### src/rtl/tbs_uart_rx.sv
// UART 8N1 receiver (8E1 when UART_RX_PARITY_EN is defined) feeding a byte-wide valid/ready sink.
// Latency: valid_o rises one clock after the stop-bit sample; rx_i adds SYNC_STAGES clocks of sync delay.
// Backpressure: one-byte holding register; a byte completing while it is full and not drained is dropped with overrun_o.
module tbs_uart_rx #(
    parameter int CLKS_PER_BIT = 87,
    parameter int SYNC_STAGES  = 2
) (
    input  logic       clock_i,
    input  logic       reset_i,
    input  logic       rx_i,
    output logic [7:0] data_o,
    output logic       valid_o,
    input  logic       ready_i,
    output logic       busy_o,
    output logic       frame_err_o,
    output logic       overrun_o,
    output logic       parity_err_o
);

    localparam int CW = $clog2(CLKS_PER_BIT);
    localparam logic [CW-1:0] C_HALF = CW'(CLKS_PER_BIT / 2);
    localparam logic [CW-1:0] C_LAST = CW'(CLKS_PER_BIT - 1);

    localparam logic [2:0] S_IDLE   = 3'd0;
    localparam logic [2:0] S_START  = 3'd1;
    localparam logic [2:0] S_DATA   = 3'd2;
    localparam logic [2:0] S_STOP   = 3'd3;
    localparam logic [2:0] S_WAIT   = 3'd4;
`ifdef UART_RX_PARITY_EN
    localparam logic [2:0] S_PARITY = 3'd5;
`endif

    logic [SYNC_STAGES-1:0] r_sync;
    logic                   r_rx_prev;
    logic [2:0]             r_state;
    logic [CW-1:0]          r_baud;
    logic [2:0]             r_bit_cnt;
    logic [7:0]             r_shift;
    logic [7:0]             r_data;
    logic                   r_valid;
    logic                   r_frame_err;
    logic                   r_overrun;
`ifdef UART_RX_PARITY_EN
    logic                   r_par_bit;
    logic                   r_parity_err;
`endif

    logic w_rx_s;
    logic w_baud_last;
    logic w_stop_sample;
    logic w_par_bad;
    logic w_complete;

    assign w_rx_s        = r_sync[SYNC_STAGES-1];
    assign w_baud_last   = (r_baud == C_LAST);
    assign w_stop_sample = (r_state == S_STOP) && w_baud_last;
`ifdef UART_RX_PARITY_EN
    // Even parity: XOR over data bits plus the received parity bit must be 0.
    assign w_par_bad     = ^{r_shift, r_par_bit};
`else
    assign w_par_bad     = 1'b0;
`endif
    // A byte is delivered only with a good stop bit and (if enabled) good parity.
    assign w_complete    = w_stop_sample && w_rx_s && !w_par_bad;

    // Metastability synchronizer plus one delayed copy for falling-edge detection; idle-high reset.
    always_ff @(posedge clock_i or posedge reset_i) begin
        if (reset_i) begin
            r_sync    <= '1;
            r_rx_prev <= 1'b1;
        end else begin
            r_sync    <= {r_sync[SYNC_STAGES-2:0], rx_i};
            r_rx_prev <= w_rx_s;
        end
    end

    // Frame state machine: start qualification at half bit, then one sample per bit centre.
    always_ff @(posedge clock_i or posedge reset_i) begin
        if (reset_i) begin
            r_state   <= S_IDLE;
            r_baud    <= '0;
            r_bit_cnt <= 3'd0;
            r_shift   <= 8'h00;
`ifdef UART_RX_PARITY_EN
            r_par_bit <= 1'b0;
`endif
        end else begin
            case (r_state)
                S_IDLE: begin
                    r_baud    <= '0;
                    r_bit_cnt <= 3'd0;
                    if (r_rx_prev && !w_rx_s) begin
                        r_state <= S_START;
                    end
                end
                S_START: begin
                    if (r_baud == C_HALF) begin
                        // Restart the count here so every later sample lands one full bit later.
                        r_baud  <= '0;
                        r_state <= w_rx_s ? S_IDLE : S_DATA;
                    end else begin
                        r_baud <= r_baud + 1'b1;
                    end
                end
                S_DATA: begin
                    if (w_baud_last) begin
                        r_baud    <= '0;
                        r_shift   <= {w_rx_s, r_shift[7:1]};
                        r_bit_cnt <= r_bit_cnt + 3'd1;
                        if (r_bit_cnt == 3'd7) begin
`ifdef UART_RX_PARITY_EN
                            r_state <= S_PARITY;
`else
                            r_state <= S_STOP;
`endif
                        end
                    end else begin
                        r_baud <= r_baud + 1'b1;
                    end
                end
`ifdef UART_RX_PARITY_EN
                S_PARITY: begin
                    if (w_baud_last) begin
                        r_baud    <= '0;
                        r_par_bit <= w_rx_s;
                        r_state   <= S_STOP;
                    end else begin
                        r_baud <= r_baud + 1'b1;
                    end
                end
`endif
                S_STOP: begin
                    if (w_baud_last) begin
                        // Leaving at the stop-bit centre lets a start bit be caught in its second half.
                        r_baud  <= '0;
                        r_state <= w_rx_s ? S_IDLE : S_WAIT;
                    end else begin
                        r_baud <= r_baud + 1'b1;
                    end
                end
                S_WAIT: begin
                    // Hold off through a break until the line returns high.
                    if (w_rx_s) begin
                        r_state <= S_IDLE;
                    end
                end
                default: begin
                    r_state <= S_IDLE;
                end
            endcase
        end
    end

    // Holding register, handshake and one-cycle error pulses.
    always_ff @(posedge clock_i or posedge reset_i) begin
        if (reset_i) begin
            r_data      <= 8'h00;
            r_valid     <= 1'b0;
            r_frame_err <= 1'b0;
            r_overrun   <= 1'b0;
        end else begin
            r_frame_err <= w_stop_sample && !w_rx_s;
            r_overrun   <= w_complete && r_valid && !ready_i;
            if (w_complete && (!r_valid || ready_i)) begin
                r_data  <= r_shift;
                r_valid <= 1'b1;
            end else if (r_valid && ready_i) begin
                r_valid <= 1'b0;
            end
        end
    end

`ifdef UART_RX_PARITY_EN
    // Parity mismatch pulse, reported alongside the stop-bit sample.
    always_ff @(posedge clock_i or posedge reset_i) begin
        if (reset_i) begin
            r_parity_err <= 1'b0;
        end else begin
            r_parity_err <= w_stop_sample && w_par_bad;
        end
    end
    assign parity_err_o = r_parity_err;
`else
    assign parity_err_o = 1'b0;
`endif

    assign data_o      = r_data;
    assign valid_o     = r_valid;
    assign busy_o      = (r_state != S_IDLE);
    assign frame_err_o = r_frame_err;
    assign overrun_o   = r_overrun;

endmodule

### config.mk
export PLATFORM = ihp-sg13g2
export DESIGN_NAME = tbs_uart_rx
export DESIGN_NICKNAME = d
export VERILOG_FILES = /design/src/rtl/tbs_uart_rx.sv
export SDC_FILE = /design/constraint.sdc
export NUM_CORES = 1
export LEC_CHECK = 0
export BUFFER_PORTS_ARGS = -buffer_cell sg13g2_buf_2
export CORE_UTILIZATION = 50
export CTS_CLUSTER_DIAMETER = 40
export DETAILED_ROUTE_END_ITERATION = 10
export PLACE_DENSITY = 0.71
export REMOVE_ABC_BUFFERS = 1
export SLEW_MARGIN = 25
export SYNTH_ARGS = -nofsm -noshare
export SYNTH_HDL_FRONTEND = slang
export SYNTH_SLANG_ARGS = --single-unit
### constraint.sdc
create_clock -name clock_i -period 2.4 [get_ports clock_i]
set_input_delay 0 -clock clock_i [delete_from_list [all_inputs] [get_ports clock_i]]
set_output_delay 0 -clock clock_i [all_outputs]
set_load 0.02 [all_outputs]
# After elaboration in Yosys (flattened, before gate mapping)
# Index checks and enable logic that the tools add are counted.
dict set report totals {
  in_bits 4
  wordCells 62
  regBits 35
  out_inout_bits 13
}
dict set report classes {
  addsub 2
  muxes 16
  eq_ne 13
  n_reduce_logical 21
}
# op count
set op_table {}
lappend op_table {{3-bit two-way mux} 8}
lappend op_table {{7-bit one-hot mux with 3 select lines} 1}
lappend op_table {{3-bit one-hot mux with 5 select lines} 1}
lappend op_table {{7-bit two-way mux} 2}
lappend op_table {{2-bit != test (second input constant)} 6}
lappend op_table {{1-bit logical AND} 8}
lappend op_table {{7-bit by 1-bit adder with 7-bit output (second input constant)} 1}
lappend op_table {{7-bit by 6-bit equality test with 1-bit output (second input constant)} 1}
lappend op_table {{7-bit equality test (second input constant)} 1}
lappend op_table {{3-bit by 2-bit equality test with 1-bit output (second input constant)} 2}
lappend op_table {{3-bit equality test (second input constant)} 2}
lappend op_table {{3-bit one-hot mux with 2 select lines} 1}
lappend op_table {{6-bit AND reduction} 1}
lappend op_table {{3-bit nonzero test} 2}
lappend op_table {{2-bit AND reduction} 2}
lappend op_table {{2-bit nonzero test} 2}
lappend op_table {{3-bit by 1-bit adder with 3-bit output (second input constant)} 1}
lappend op_table {{3-bit by 1-bit equality test with 1-bit output (second input constant)} 1}
lappend op_table {{1-bit logical NOT} 3}
lappend op_table {{3-bit logical NOT} 1}
lappend op_table {{1-bit two-way mux} 2}
lappend op_table {{2-bit two-way mux} 1}
lappend op_table {{2-bit OR reduction} 1}
lappend op_table {{1-bit logical OR} 1}

# Longest topological paths before layout
# Gate-level depths: netlist of run 1.
dict set report logic_depth {
  ltp_word 5
  ltp_mapped 6
  mapped_depth_nobuf 4
}

# Worst setup path before layout of run 1
# OpenSTA, ideal clock, no wires.
dict set report synth_path {
  kind {register to register}
  start {reg r_baud[0]}
  end {reg r_shift[7]}
  stages_incl_launch_ff 6
  required_ps 2278
  setup_ps 122
  arrival_time_ps 875
  synth_period_minus_slack_ps 997
  path_slack_ps 1403
  n_path_buf 1
  path_cell_list {dfrbpq_1 -> nand2b_2 -> nor4_2 -> and3_1 -> buf_4 -> mux2_1}
}
dict set report synth_between {
  elab_chain_cells 2
}
# element line
set synth_lines {}
lappend synth_lines {{start, declared} 36} ;# logic [CW-1:0] r_baud;
lappend synth_lines {{start signal, assigned} 102} ;# r_baud <= r_baud + 1'b1;
lappend synth_lines {{start signal, assigned} 118} ;# r_baud <= r_baud + 1'b1;
lappend synth_lines {{start signal, assigned} 138} ;# r_baud <= r_baud + 1'b1;
lappend synth_lines {{7-bit equality test} 55} ;# assign w_baud_last = (r_baud == C_LAST);
lappend synth_lines {{2-bit AND reduction (no line)} --}
lappend synth_lines {{end signal, assigned} 108} ;# r_shift <= {w_rx_s, r_shift[7:1]};
lappend synth_lines {{end, declared} 38} ;# logic [7:0] r_shift;
# No other way between the ends.
# A chain may end at the register's enable or synchronous reset.

# Worst setup path after layout of run 1
dict set report layout_path {
  start {reg r_baud[0]}
  end {reg r_shift[2]}
}
# The elaborated chain is that of the path after synthesis.

==> results of run 1 <==
sequential cells by signal, summed over array words and instances, names as in the netlist:
name / flops
data_o: 8
r_shift: 8
r_baud: 7
r_bit_cnt: 3
r_state: 3
r_sync: 2
frame_err_o: 1
overrun_o: 1
r_rx_prev: 1
valid_o: 1
final timing paths:
path | startpoint | to | slack (ns) | cells past startpoint
worst max register to register | r_baud[0] | r_shift[2] | 1.11 | 5
worst min register to register | r_sync[0] | r_sync[1] | 0.19 | 0
min in group asynchronous | reset_i | data_o[5] | 0.05 | 2
worst max-delay path | r_baud[0] | r_shift[2] | 1.11 | 5
max in group asynchronous | reset_i | r_shift[4] | 1.83 | 4
worst min-delay path | ready_i | overrun_o | 0.02 | 3
synthesized netlist by cell type, drive strengths merged:
library cell,count,area share [%]
a21o,4,1.7
a21oi,4,1.2
a221oi,3,1.4
a22oi,3,1.1
and2,2,0.59
and3,3,1.2
buf,10,4.7
dfrbpq,35,56
inv,7,1.2
mux2,18,11
nand2,10,2.5
nand2b,8,2.5
nand3,4,1.2
nand3b,1,0.41
nand4,4,1.4
nor2,7,1.7
nor2b,2,0.59
nor3,5,1.5
nor4,5,2.1
o21ai,8,2.4
or2,6,1.8
or3,1,0.41
or4,3,1.5
tielo,1,0.24
xnor2,1,0.47
layout by cell type, fill, tap and decap left out, types with 5 or more instances in the layout:
master / instances
dfrbpq_1: 35
mux2_1: 18
buf_2: 15
buf_1: 13
inv_1: 12
nand2_1: 9
buf_4: 9
o21ai_1: 8
nand2b_1: 7
nor2_1: 7
or2_1: 5
nor3_1: 5
stage by stage:
step	worst slack, ns	power [mW]	cells
2_1_floorplan	1.114	0.9459	145
3_3_place_gp	1.174	0.9739	173
3_5_place_dp	1.107	0.9785	173
4_1_cts	1.106	1.258	188
5_1_grt	1.001	1.299	188
6_report	1.113	1.250	188
power breakdown:
part	switching (mW)	internal (mW)
Sequential	0.0314	0.833
Clock	0.135	0.143
Combinational	0.0599	0.0468
timing repair:
| action | CTS | global route |
|---|---|---|
| endpoints found under the setup margin | 0 | 0 |
| endpoints found under the hold margin | 1 | 0 |
| hold buffers | 1 | 0 |
kinds of logic (layout without fill, tap and decap cells):
| family | Yosys count | in the layout | share of synthesized area, % |
|---|---|---|---|
| compound gates | 22 | 22 | 7.657 |
| xor+xnor | 1 | 1 | 0.4714 |
| buf+inv | 17 | 50 | 5.952 |
| flops | 35 | 35 | 55.69 |
| mux | 18 | 18 | 10.61 |
| other cells | 1 | 1 | 0.2357 |
| simple gates | 61 | 61 | 19.39 |
layer usage:
| metal | part of all wire [%] | GRT usage, % | up-vias |
|---|---|---|---|
| Metal1 | - | - | 633 |
| Metal2 | 53 | 14.19 | 535 |
| Metal5 | 0 | 0 | - |
| Metal4 | 3.9 | 0 | 0 |
| Metal3 | 43 | 8.885 | 30 |
worst max-delay path: stages (launching register included):
cell and delay (ns):
dfrbpq_1 0.23, nand2b_2 0.15, nor4_2 0.19, and3_1 0.17, buf_1 0.21, mux2_1 0.21
cell type report:
| type | instances | area, sq um |
|---|---|---|
| Tie cell | 1 | 7.258 |
| Sequential cell | 35 | 1715 |
| Clock inverter | 5 | 27.22 |
| Inverter | 7 | 38.10 |
| Clock buffer | 9 | 130.6 |
| Timing Repair Buffer | 29 | 246.8 |
| Fill cell | 320 | 2540 |
| Multi-Input combinational cell | 102 | 1174 |
==> out/metrics.yaml, run 1 <==
outcome:
  status: "complete, no violations"
drt:
  post_drt_via_cell_ratio: 6.372
  routed_wl_um: 4590
  drc: 0
  firstDrtPassIters: 4
  route.metal3.wl_um: 1970
  vias: 1198
  dr_wl_metal4_um: 178
  ant_nets: 0
  initialDrtViolationCount: 77
  wl_per_cell_um: 24.41
  wl_metal2_um: 2441
synth:
  syn-cell-area_sq_um: 3079
  synth_warnings: 1
  ys_seq_area_share_pct: 55.69
  synth_area_per_cell_sq_um: 19.86
  syn_inst: 155
  synth_seq_cells: 35
  ys_types: 33
sta:
  fmax_mhz: 777.0
  whs_ns: 0.02168
  drv_slew: 0
  period_minus_slack_ns: 1.287
  hold_violations: 0
  rsz0062_at_grt: "no"
  tightest_slew_ns: 0.2514
  drv_fanout: 0
  worst_clock_skew_ns: 0.005500
  slew-limit-headroom_pct: 89.97
  final.setup.tns_ns: 0
  setup_viol: 0
  fin_crit_sh_pct: 53.63
clock_network:
  root_buffer: "buf_4"
  cts-htree-levels: 3
  cts_buffers: 9
  clock-sinks: 35
  ctsResizeCount: 0
  clock_path_buffers: 2
  post_cts.repair.setup_buffers: 0
  clock_latency_ns: 0.22
  clkTransAtPathRegs_ns: 0.04
  cts_tree: "built"
setup_path:
  critical_path_arrival_ns: 1.39
  critPathRequiredTime_ns: 2.51
  cp_max_fo: 8
  crit_type: "reg -> reg"
  crit_path_end_kind: "flip-flop"
  crit_path_start_kind: "flip-flop"
finish:
  final_nets: 189
  area_growth_pct: 8.427
  drive_above_1_share_pct: 15.43
  antenna_cells: 0
  final_util_pct: 56.79
  design_area_sq_um: 3339
floorplan:
  num_io_pins: 17
  start_util_pct: 52.38
  rows: 20
  core-area_sq_um: 5879
  dieArea_sq_um: 12880
  die_w_um: 113.5
  tapcell.inserted: 0
  die_h_um: 113.5
global_route:
  grt_pass1_wl_um: 7689
  grt_pass1_vias: 1246
  grtUsageTotal_pct: 5.615
  grt_overflow: 0
  grt_max_degree: 9
  antenna_found_initial: 0
place:
  port_buffers: 15
  dp.final_hpwl_um: 3546
  finalWeightedCongestion: 0.4758
  placed_area_sq_um: 3164
power:
  power.density_nw_per_um2: 374.5
  p_leak_nw: 175.0
  ir_drop_mv: 4.528
worst_hold_path:
  hp-class: "in -> reg"
flow_run:
  cap_violations: 0
Note: power is estimated with default switching activity, not from simulation.
==> inputs of run 2 (changes only) <==
--- a/config.mk
+++ b/config.mk
@@ -9,7 +9,7 @@
 export CORE_UTILIZATION = 50
 export CTS_CLUSTER_DIAMETER = 40
 export DETAILED_ROUTE_END_ITERATION = 10
-export PLACE_DENSITY = 0.71
+export PLACE_DENSITY = 0.74
 export REMOVE_ABC_BUFFERS = 1
 export SLEW_MARGIN = 25
 export SYNTH_ARGS = -nofsm -noshare
==> constraint.sdc (replaced) <==
create_clock -name clock_i -period 1.05 [get_ports clock_i]
set_input_delay 0 -clock clock_i [delete_from_list [all_inputs] [get_ports clock_i]]
set_output_delay 0 -clock clock_i [all_outputs]
set_load 0.02 [all_outputs]
==> run 2 against run 1 <==
- maximum frequency grew 27%
- first-iteration DRC count grew 56%
- sequential cell count is the same
- critical path depth grew 1
- clock power grew 120%
- via count grew 11%
- register-to-register slack lost 1.1 ns
==> out/metrics.yaml, run 2 (synthesis results as in run 1) <==
finish:
  layout.cells.most_common: "dfrbpq_1"
  design_area_sq_um: 3560  # +6.6%
  antenna_cells: 0  # unchanged
  drive_above_1_share_pct: 18.57  # +3.1 points
  instances_no_fill: 210  # +12%
  final_nets: 211  # +12%
  nFillCells: 304  # -5.0%
  mostFrequentLayoutCells: "dfrbpq_1 (35), buf_1 (28), buf_2 (20)"
  area_growth_pct: 15.62
floorplan:
  num_io_pins: 17  # unchanged
  die_w_um: 113.5  # unchanged
  core-area_sq_um: 5879  # unchanged
  dieArea_sq_um: 12880  # unchanged
  start_util_pct: 52.38  # unchanged
  die_h_um: 113.5  # unchanged
  tapcell.inserted: 0  # unchanged
  rows: 20  # unchanged
sta:
  hold_violations: 0  # unchanged
  rsz0062_at_grt: "yes"
  fin_crit_sh_pct: 96.83  # +43 points
  tightest_slew_ns: 0.2347  # -0.01670 ns
  final.setup.tns_ns: 0  # unchanged
  period_minus_slack_ns: 1.017  # -0.2704 ns
  slew-limit-headroom_pct: 90.64  # +0.67 points
  fmax_mhz: 983.6  # +27%
  drv_fanout: 0  # unchanged
  drv_slew: 0  # unchanged
  setup_viol: 0  # unchanged
  finalWorstSetupSlack_ns: 0.03334  # -1.080 ns
  worst_clock_skew_ns: 0.003151  # -0.002349 ns
place:
  placedCellCount: 189  # +9.2%
  placed_area_sq_um: 3299  # +4.2%
  finalWeightedCongestion: 0.4558  # -4.2%
  dp_slack_ns: -0.03756  # -1.145 ns
  port_buffers: 15  # unchanged
  dp.final_hpwl_um: 3819  # +7.7%
flow_run:
  cap_violations: 0  # unchanged
global_route:
  grt_pass1_vias: 1279  # +2.6%
  grt_overflow: 0  # unchanged
  grt_max_degree: 9  # unchanged
  grt_pass1_wl_um: 7912  # +2.9%
  grtUsageTotal_pct: 5.615  # unchanged
  antenna_found_initial: 0  # unchanged
power:
  p_leak_nw: 164.4  # -6.0%
  total_power_mw: 2.923  # +130%
  power.density_nw_per_um2: 821.2  # +120%
  ir_drop_mv: 7.589  # +68%
setup_path:
  r2r-end: "r_state[0]"
  cp-startpoint: "r_baud[0]"
  crit_path_end_kind: "flip-flop"
  crit_path_start_kind: "flip-flop"
  critPathRequiredTime_ns: 1.13  # -1.38 ns
  reg2regPathDepth: 6  # +1
  cp_max_fo: 5  # -3
  rrSetupSlack_ns: 0.03  # -1.08 ns
  worstReg2RegStart: "r_baud[0]"
  crit_type: "reg -> reg"
  critical_path_arrival_ns: 1.10  # -0.29 ns
worst_hold_path:
  hp-class: "in -> reg"
  hold_start: "ready_i"
  whs_endpoint: "overrun_o"
  worstHoldPathCells: 3  # unchanged
clock_network:
  cts-htree-levels: 3  # unchanged
  clock_path_buffers: 2  # unchanged
  clock_latency_ns: 0.21  # about the same
  cts_buffers: 9  # unchanged
  clock-sinks: 35  # unchanged
  clkTransAtPathRegs_ns: 0.04  # about the same
  cts_tree: "built"
  root_buffer: "buf_4"
drt:
  post_drt_via_cell_ratio: 6.352  # -0.31%
  vias: 1334  # +11%
  drc: 0  # unchanged
  routed_wl_um: 4951  # +7.9%
  ant_nets: 0  # unchanged
  wl_per_cell_um: 23.58  # -3.4%
  initialDrtViolationCount: 120  # +56%
  firstDrtPassIters: 4  # unchanged
outcome:
  status: "complete, no violations"
## run 2: changes by cell type in the layout (fill, tap and decap cells not counted), sizes merged
cell / before / now
buf: 37 / 59
## run 2: worst max-delay path, cell delays in order (launching register included)
cell and delay (ns):
dfrbpq_1 0.18, nand2b_2 0.13, nor4_2 0.14, buf_2 0.14, buf_2 0.10, mux2_1 0.16
o21ai_1 0.04
## run 2: metal layers
metal   part of all wire [%]  GRT usage (%)  vias up  wire length (um)
Metal5                     0              0        -                 0
Metal4                   6.9              0        0               344
Metal2                    55          15.17      588              2707
Metal1                     -              -      685                 -
Metal3                    38          8.140       61              1898
## run 2: worst max path at each step
stage                     slack (ns)      endpoint  depth (start not counted)
final                           0.03    r_state[0]                          6
after global routing           -0.03    r_state[1]                          5
after CTS                       0.03  r_bit_cnt[0]                          6
after detailed placement       -0.04  r_bit_cnt[0]                          6
after global placement          0.01  r_bit_cnt[0]                          6
after floorplan                -0.24    r_shift[7]                          4
## run 2: power breakdown
part | switching [mW] | internal (mW) | total, mW
combinational | 0.211 | 0.155 | 0.366
clock | 0.296 | 0.328 | 0.624
sequential | 0.0293 | 1.90 | 1.93
## run 2: repair_timing
| item | 4_1_cts | 5_1_grt |
|---|---|---|
| pin swaps | 0 | 3 |
| hold endpoints to repair | 1 | 0 |
| resized for setup | 4 | 4 |
| hold buffers | 1 | 0 |
| setup endpoints to repair | 5 | 23 |
| setup buffers | 0 | 6 |
## run 2: layout make-up
type / instances / area (sq um) / area share, %
clock buffer: 9 / 130.6 / 3.670
timing repair buffer: 51 / 448.2 / 12.59
inverter: 7 / 38.10 / 1.070
clock inverter: 5 / 27.22 / 0.7645
tie: 1 / 7.258 / 0.2039
multi-input combinational: 102 / 1194 / 33.54
sequential: 35 / 1715 / 48.17
## run 2: stage by stage
stage	hold slack, ns	util [%]
CTS	0.01787	59.35
detailed placement	0.1099	56.11
global route	0.02600	60.56
global placement	0.1105	56.11
floorplan	0.05084	-
finish	0.03914	60.56
